$ cat src/rtl/fifo_pkg.sv
// ---------------------------------------------------------------------------
// fifo_pkg
// Shared constants and helper functions for param_sync_fifo and fifo_mem.
//   FIFO_STD / FIFO_FWFT   : read-mode selectors for the FWFT parameter
//   FIFO_DEF_AE_THRESH     : default almost-empty threshold
//   FIFO_DEF_AF_MARGIN     : default almost-full threshold is DEPTH minus this
//   fifo_count_width()     : width of an occupancy counter that can hold DEPTH
//   fifo_addr_width()      : width of a pointer indexing 0..DEPTH-1
// ---------------------------------------------------------------------------
package fifo_pkg;

    localparam int FIFO_STD           = 0;
    localparam int FIFO_FWFT          = 1;
    localparam int FIFO_DEF_AE_THRESH = 2;
    localparam int FIFO_DEF_AF_MARGIN = 2;

    // Occupancy runs 0..DEPTH inclusive, so DEPTH+1 distinct values.
    function automatic int fifo_count_width(input int depth);
        return $clog2(depth + 1);
    endfunction

    // Pointer runs 0..DEPTH-1; never narrower than one bit.
    function automatic int fifo_addr_width(input int depth);
        return (depth > 1) ? $clog2(depth) : 1;
    endfunction

endpackage

$ cat src/rtl/fifo_mem.sv
// ---------------------------------------------------------------------------
// fifo_mem
// WIDTH x DEPTH register-array storage: one synchronous write port and an
// asynchronous (combinational) read address. Contents are never reset.
//   clk        : clock, write happens on the rising edge
//   i_wr_en    : write strobe
//   i_wr_addr  : write address (0..DEPTH-1)
//   i_wr_data  : write data
//   i_rd_addr  : read address (0..DEPTH-1)
//   o_rd_data  : word stored at i_rd_addr
// ---------------------------------------------------------------------------
module fifo_mem
    import fifo_pkg::*;
#(
    parameter int WIDTH = 8,
    parameter int DEPTH = 16,
    parameter int AW    = fifo_addr_width(DEPTH)
) (
    input  logic             clk,
    input  logic             i_wr_en,
    input  logic [AW-1:0]    i_wr_addr,
    input  logic [WIDTH-1:0] i_wr_data,
    input  logic [AW-1:0]    i_rd_addr,
    output logic [WIDTH-1:0] o_rd_data
);

    logic [WIDTH-1:0] r_mem [DEPTH];

    always_ff @(posedge clk) begin
        if (i_wr_en) begin
            r_mem[i_wr_addr] <= i_wr_data;
        end
    end

    // Callers keep the address below DEPTH, so every index hits a real entry.
    assign o_rd_data = r_mem[i_rd_addr];

endmodule

$ cat src/rtl/param_sync_fifo.sv
// ---------------------------------------------------------------------------
// param_sync_fifo
// Single-clock synchronous FIFO with arbitrary depth, standard or
// first-word-fall-through read mode, almost-full/empty thresholds, an
// occupancy count and pulsed + sticky overflow/underflow reporting.
//   clk              : clock (rising edge)
//   rst              : synchronous active-low reset
//   data_in / wr_en  : write data and request
//   rd_en            : read request
//   err_clr          : clears overflow_sticky / underflow_sticky
//   data_out         : read data
//   rd_valid         : data_out carries newly read (STD) or presented (FWFT) data
//   full / empty     : count == DEPTH / count == 0
//   almost_full      : count >= AF_THRESH
//   almost_empty     : count <= AE_THRESH
//   count            : occupancy
//   write_error      : one-cycle pulse, a write was rejected last cycle
//   read_error       : one-cycle pulse, a read was rejected last cycle
//   overflow_sticky  : latched write rejection
//   underflow_sticky : latched read rejection
// ---------------------------------------------------------------------------
module param_sync_fifo
    import fifo_pkg::*;
#(
    parameter int WIDTH     = 8,
    parameter int DEPTH     = 16,
    parameter int FWFT      = FIFO_STD,
    parameter int AF_THRESH = DEPTH - FIFO_DEF_AF_MARGIN,
    parameter int AE_THRESH = FIFO_DEF_AE_THRESH
) (
    input  logic                               clk,
    input  logic                               rst,
    input  logic [WIDTH-1:0]                   data_in,
    input  logic                               wr_en,
    input  logic                               rd_en,
    input  logic                               err_clr,
    output logic [WIDTH-1:0]                   data_out,
    output logic                               rd_valid,
    output logic                               full,
    output logic                               empty,
    output logic                               almost_full,
    output logic                               almost_empty,
    output logic [fifo_count_width(DEPTH)-1:0] count,
    output logic                               write_error,
    output logic                               read_error,
    output logic                               overflow_sticky,
    output logic                               underflow_sticky
);

    localparam int CW = fifo_count_width(DEPTH);
    localparam int AW = fifo_addr_width(DEPTH);

    localparam logic [AW-1:0] LAST_ADDR = AW'(DEPTH - 1);
    localparam logic [CW-1:0] DEPTH_C   = CW'(DEPTH);
    localparam logic [CW-1:0] AF_C      = CW'(AF_THRESH);
    localparam logic [CW-1:0] AE_C      = CW'(AE_THRESH);

    logic [AW-1:0]    r_wr_ptr;
    logic [AW-1:0]    r_rd_ptr;
    logic [CW-1:0]    r_count;
    logic             r_write_error;
    logic             r_read_error;
    logic             r_overflow;
    logic             r_underflow;

    logic             w_empty;
    logic             w_full;
    logic             w_rd_acc;
    logic             w_wr_acc;
    logic             w_wr_rej;
    logic             w_rd_rej;
    logic [WIDTH-1:0] w_rd_data;

    // Flags come from the registered count only, never from the requests.
    assign w_empty = (r_count == '0);
    assign w_full  = (r_count == DEPTH_C);

    // A full FIFO still takes a write when a read frees a slot this cycle.
    // An empty FIFO never reads the word being written (no bypass).
    assign w_rd_acc = rd_en && !w_empty;
    assign w_wr_acc = wr_en && (!w_full || w_rd_acc);
    assign w_wr_rej = wr_en && !w_wr_acc;
    assign w_rd_rej = rd_en && !w_rd_acc;

    fifo_mem #(
        .WIDTH (WIDTH),
        .DEPTH (DEPTH),
        .AW    (AW)
    ) u_mem (
        .clk       (clk),
        .i_wr_en   (w_wr_acc),
        .i_wr_addr (r_wr_ptr),
        .i_wr_data (data_in),
        .i_rd_addr (r_rd_ptr),
        .o_rd_data (w_rd_data)
    );

    // Pointers wrap by explicit compare so non-power-of-two depths work.
    always_ff @(posedge clk) begin
        if (!rst) begin
            r_wr_ptr <= '0;
            r_rd_ptr <= '0;
        end else begin
            if (w_wr_acc) begin
                r_wr_ptr <= (r_wr_ptr == LAST_ADDR) ? '0 : r_wr_ptr + 1'b1;
            end
            if (w_rd_acc) begin
                r_rd_ptr <= (r_rd_ptr == LAST_ADDR) ? '0 : r_rd_ptr + 1'b1;
            end
        end
    end

    always_ff @(posedge clk) begin
        if (!rst) begin
            r_count <= '0;
        end else begin
            case ({w_wr_acc, w_rd_acc})
                2'b10:   r_count <= r_count + 1'b1;
                2'b01:   r_count <= r_count - 1'b1;
                default: r_count <= r_count;
            endcase
        end
    end

    // Pulses report the previous cycle's rejection. Sticky flags latch the
    // rejection on the same edge as the pulse; a new error beats err_clr.
    always_ff @(posedge clk) begin
        if (!rst) begin
            r_write_error <= 1'b0;
            r_read_error  <= 1'b0;
            r_overflow    <= 1'b0;
            r_underflow   <= 1'b0;
        end else begin
            r_write_error <= w_wr_rej;
            r_read_error  <= w_rd_rej;
            r_overflow    <= w_wr_rej || (r_overflow && !err_clr);
            r_underflow   <= w_rd_rej || (r_underflow && !err_clr);
        end
    end

    generate
        if (FWFT == FIFO_FWFT) begin : g_fwft
            logic [WIDTH-1:0] r_last;

            // Head word is shown straight from storage; r_last remembers it
            // so data_out holds steady once the FIFO drains.
            always_ff @(posedge clk) begin
                if (!rst) begin
                    r_last <= '0;
                end else if (!w_empty) begin
                    r_last <= w_rd_data;
                end
            end

            assign data_out = w_empty ? r_last : w_rd_data;
            assign rd_valid = !w_empty;
        end else begin : g_std
            logic [WIDTH-1:0] r_data_out;
            logic             r_rd_valid;

            always_ff @(posedge clk) begin
                if (!rst) begin
                    r_data_out <= '0;
                    r_rd_valid <= 1'b0;
                end else begin
                    r_rd_valid <= w_rd_acc;
                    if (w_rd_acc) begin
                        r_data_out <= w_rd_data;
                    end
                end
            end

            assign data_out = r_data_out;
            assign rd_valid = r_rd_valid;
        end
    endgenerate

    assign full             = w_full;
    assign empty            = w_empty;
    assign almost_full      = (r_count >= AF_C);
    assign almost_empty     = (r_count <= AE_C);
    assign count            = r_count;
    assign write_error      = r_write_error;
    assign read_error       = r_read_error;
    assign overflow_sticky  = r_overflow;
    assign underflow_sticky = r_underflow;

endmodule
$ cat config.mk
export PLATFORM = ihp-sg13g2
export DESIGN_NAME = param_sync_fifo
export DESIGN_NICKNAME = d
export VERILOG_FILES = /design/src/rtl/fifo_pkg.sv /design/src/rtl/fifo_mem.sv /design/src/rtl/param_sync_fifo.sv
export SDC_FILE = /design/constraint.sdc
export NUM_CORES = 1
export LEC_CHECK = 0
export BUFFER_PORTS_ARGS = -buffer_cell sg13g2_buf_2
export CAP_MARGIN = 0
export CORE_MARGIN = 22
export CORE_UTILIZATION = 54
export CTS_BUF_LIST = sg13g2_buf_4 sg13g2_buf_8 sg13g2_buf_16
export DETAILED_ROUTE_END_ITERATION = 8
export HOLD_SLACK_MARGIN = 0.02
export PLACE_DENSITY = 0.75
export SETUP_SLACK_MARGIN = 0.5
export SYNTH_ARGS = -nofsm -noshare
export SYNTH_HDL_FRONTEND = slang
export SYNTH_HIERARCHICAL = 1
export SYNTH_SLANG_ARGS = --single-unit
$ cat constraint.sdc
create_clock -name clk -period 1.2 [get_ports clk]
set_input_delay 0.06 -clock clk [delete_from_list [all_inputs] [get_ports clk]]
set_output_delay 0.06 -clock clk [all_outputs]
set_load 0.02 [all_outputs]
==> summary.md <==
| Metric | Value |
|---|---|
| Worst slew margin relative to its limit | `0.8975` |
| Final design area excluding fillers | `18160 sq um` |
| Internal power summed over all cells | `13.79 mW` |
| Sw frac | `0.2011` |
| Share of synthesized cell area in and, or, nand and nor gates | `0.06896` |
| Most numerous cell types in the synthesized netlist | `154 x sg13g2_dfrbpq_1, 127 x sg13g2_mux2_1, 32 x sg13g2_mux4_1` |
| Number of max-cap violations | `0` |
| Buffer depth of the longest clock path | `3` |
| Number of max-fanout violations in the final report | `1` |
| Leakage power figure | `561.6 nW` |
| Kind of critical path | `reg2reg` |
| Violated checks | `max-fanout violations, negative setup slack` |
| Placement row count | `41` |
| Routed length per placed instance | `30.26 um` |
| Critical path required time | `1.45 ns` |
| Distinct cells, synth | `29` |
| Placed Cells | `738` |
| Overall die width | `201.0 um` |
| Number of vias per cell after detailed routing | `5.850` |
| Top fanout value on the critical path | `7` |
| Core footprint | `24250 sq um` |
| Post-Route WL | `25750 um` |
| Worst Hold Class | `in2reg` |
| Setup Slack @ Placement | `-0.2151 ns` |
| Detailed-routing wirelength on Metal2 | `14350 um` |
| Kind of end point of the critical path | `flip-flop` |
| Setup violation total in the final timing report | `56` |
| Slew @ Worst Pin | `0.2570 ns` |
| GRT Residual Overflow | `0` |
| Filler Cells Inserted | `898` |
| Via count of the routed design | `4978` |
| Count of TritonRoute iterations in the first routing pass | `4` |
| IO buf count | `34` |
| Result of the run | `finished with violations` |
| Fraction of post-synthesis cell area in the top cell type by area | `0.5667` |
| Power Total | `17.26 mW` |
| Boundary pin count | `35` |
| Worst setup margin | `-0.05806 ns` |
| Total Die Area | `40410 sq um` |
| Proportion of synthesized chip area in sequential cells | `0.5667` |
| Pin count of the biggest net entering global routing | `17` |
| Cell chosen for the clock root | `sg13g2_buf_8` |
| Arrival time of the worst setup path | `1.50 ns` |
| Number of global-route vias before repair | `5277` |
| Mapped Area | `13310 sq um` |
| Most used DFF post-synth | `sg13g2_dfrbpq_1` |
| Layout area overhead | `36.39%` |
| Height of the die | `201.0 um` |
| Clock tree from TritonCTS | `done` |
| DPL Wire Length | `16460 um` |
| Placed standard-cell area | `15080 sq um` |
| Final hold violations | `0` |
| Residual DRC | `0` |
| Reg2reg setup slack | `-0.06 ns` |
| Final worst-path cycle share | `1.048` |
| Count of nets after finishing | `859` |
| Remaining antenna violation count after routing | `0` |
| Worst supply voltage drop on vdd | `0.008984 V` |
| Fraction of final layout cells sized beyond drive strength 1 | `0.2644` |
| N_taps | `0` |
| Register clock-pin slew on the reported worst setup and hold paths | `0.02 ns` |
| Share of synthesized area spent on multiplexers | `0.2767` |
| Number of buffers created by CTS | `49` |
| Final core area utilization | `0.7488` |
| Metal3 routed WL | `10420 um` |
| Post-synthesis sequential element count | `154` |
| Biggest area contributors in the synthesized netlist | `sg13g2_dfrbpq_1 57%, sg13g2_mux2_1 17%, sg13g2_mux4_1 9.2%` |
| Starting utilization of the core area | `0.5490` |
| Fraction of power consumed by sequential logic | `0.459` |
| RSZ-0062 raised after global routing | `true` |
| Worst Setup Start Kind | `flip-flop` |
| Clock Skews | `0.01611 ns` |
| Pwr/cell area | `950.5 nW/um^2` |
| Yosys top cell by area | `sg13g2_dfrbpq_1` |
| Area fraction in compound gates after synthesis | `0.03224` |
| Number of antenna violations at the first check in global routing | `0` |
| Iteration-0 DRC count of the detailed router | `287` |
| Part of the total power dissipated in combinational logic | `0.208` |
| Overall fraction of global-route tracks in use | `0.08440` |
| Gate count after technology mapping | `528` |
| Post-synthesis share of cell area spent on xor and xnor gates | `0.001090` |
| Final Wtd Congestion | `0.4813` |
| TritonCTS Sinks | `154` |
| First-pass GRT wire length | `38140 um` |
| NetSw | `3.470 mW` |
| Relative contribution of the clock network to total power | `0.333` |
| Routed wl Metal4 | `977 um` |
| Minimum clock period | `1.258 ns` |
| Syn avg cell area | `25.22 sq um` |
| Worst skew pair latency | `0.38 ns` |
| Final Slew Violations | `0` |
| Number of non-filler instances in the completed layout | `851` |
| Maximum frequency from static timing analysis | `0.7949 GHz` |
| CTS HTree Levels | `5` |
| Highest layer used for signal routing | `Metal5` |
| Number of antenna diodes | `0` |
| Yosys warnings | `4` |
| Most frequent cell after synthesis | `sg13g2_dfrbpq_1` |
| Largest family of logic cells by synthesized area | `multiplexers` |
[path summary, 6_finish.rpt]
check / end / start / depth (start not counted)
setup reg to reg: r_rd_ptr[3] / count[1] / 9
hold reg to reg: u_mem/r_mem[9][3] / u_mem/r_mem[9][3] / 1
hold / removal: u_mem/r_mem[9][3] / data_in[3] / 3
setup / recovery: r_rd_ptr[3] / count[1] / 9
[final cells by class]
cell class,count,area [sq um],area share
Sequential cell,154,7575,0.4172
Multi-Input combinational cell,313,5284,0.2910
Timing Repair Buffer,168,2607,0.1436
Clock buffer,49,1504,0.08283
Tie cell,154,1118,0.06155
Clock inverter,7,38.10,0.002098
Inverter,6,32.66,0.001799
[logic make-up (layout without fill, tap and decap cells)]
| group | Yosys count | after routing |
|---|---|---|
| AO/OA/AOI/OAI | 43 | 43 |
| flip-flops | 154 | 154 |
| multiplexers | 167 | 167 |
| XOR/XNOR | 1 | 1 |
| buffers and inverters | 59 | 230 |
| AND/OR/NAND/NOR | 102 | 102 |
| other | 2 | 154 |
[critical path: stages (launching register included)]
cell and delay [ns]:
sg13g2_dfrbpq_2 0.18, sg13g2_buf_2 0.08, sg13g2_buf_8 0.07, sg13g2_buf_16 0.07
sg13g2_nor4_2 0.17, sg13g2_buf_2 0.14, sg13g2_a21oi_2 0.10, sg13g2_buf_8 0.11
sg13g2_nand4_1 0.05, sg13g2_mux2_1 0.16
[power groups by stage]
| stage | Clock [mW] | Combinational [mW] | Sequential (mW) |
|---|---|---|---|
| 2_1_floorplan | 0 | 1.61 | 8.00 |
| 3_3_place_gp | 0 | 2.38 | 7.92 |
| 3_5_place_dp | 0 | 2.42 | 7.94 |
| 4_1_cts | 5.76 | 3.03 | 7.91 |
| 5_1_grt | 6.03 | 3.79 | 7.95 |
| 6_report | 5.75 | 3.59 | 7.92 |
[flip-flops by register name (all words and copies together), names as in the netlist]
signal            count
overflow_sticky       1
u_mem/r_mem         128
underflow_sticky      1
r_wr_ptr              4
r_rd_ptr              4
count                 5
read_error            1
data_out              8
rd_valid              1
write_error           1
[layer usage]
| metal | global-route usage | up-vias |
|---|---|---|
| Metal1 | - | 2559 |
| Metal2 | 0.2204 | 2293 |
| Metal3 | 0.1272 | 124 |
| Metal4 | 0.0008967 | 2 |
| Metal5 | 0 | - |
[cell usage in the layout (no fill, tap or decap), types with 5 or more instances in the layout]
| cell type | synthesis | final |
|---|---|---|
| sg13g2_a21oi_1 | 15 | 5 |
| sg13g2_nand3b_1 | 5 | 5 |
| sg13g2_nor3_2 | 4 | 7 |
| sg13g2_buf_8 | 12 | 89 |
| sg13g2_nor4_2 | 1 | 5 |
| sg13g2_mux2_1 | 127 | 127 |
| sg13g2_nand3_1 | 8 | 8 |
| sg13g2_nand2_1 | 28 | 9 |
| sg13g2_inv_1 | 6 | 13 |
| sg13g2_nand2_2 | 0 | 19 |
| sg13g2_nor2_1 | 23 | 10 |
| sg13g2_buf_16 | 0 | 24 |
| sg13g2_buf_2 | 9 | 30 |
| sg13g2_buf_1 | 21 | 61 |
| sg13g2_tiehi | 2 | 154 |
| sg13g2_o21ai_1 | 7 | 7 |
| sg13g2_a22oi_1 | 20 | 20 |
| sg13g2_dlygate4sd3_1 | 0 | 11 |
| sg13g2_and2_1 | 8 | 7 |
| sg13g2_mux4_1 | 32 | 32 |
| sg13g2_dfrbpq_1 | 154 | 137 |
| sg13g2_nor2_2 | 0 | 13 |
| sg13g2_nand2b_1 | 7 | 7 |
| sg13g2_mux2_2 | 8 | 8 |
| sg13g2_a21oi_2 | 0 | 10 |
| sg13g2_dfrbpq_2 | 0 | 17 |
[what timing repair did]
item	4_1_cts	5_1_grt
gates resized for setup	76	48
endpoints found under the setup margin	175	176
hold buffers	11	0
setup buffers	32	14
endpoints found under the hold margin	18	0
pin swaps	20	19
[through the flow]
step	TNS, ns	hold slack [ns]
after global routing	-7.588	0.04900
after global placement	-3.709	0.2798
after CTS	0	0.02670
final	-0.7284	0.05313
after floorplan	-5.434	0.1743
after detailed placement	-6.346	0.2835
(Power assumes the default switching activity.)
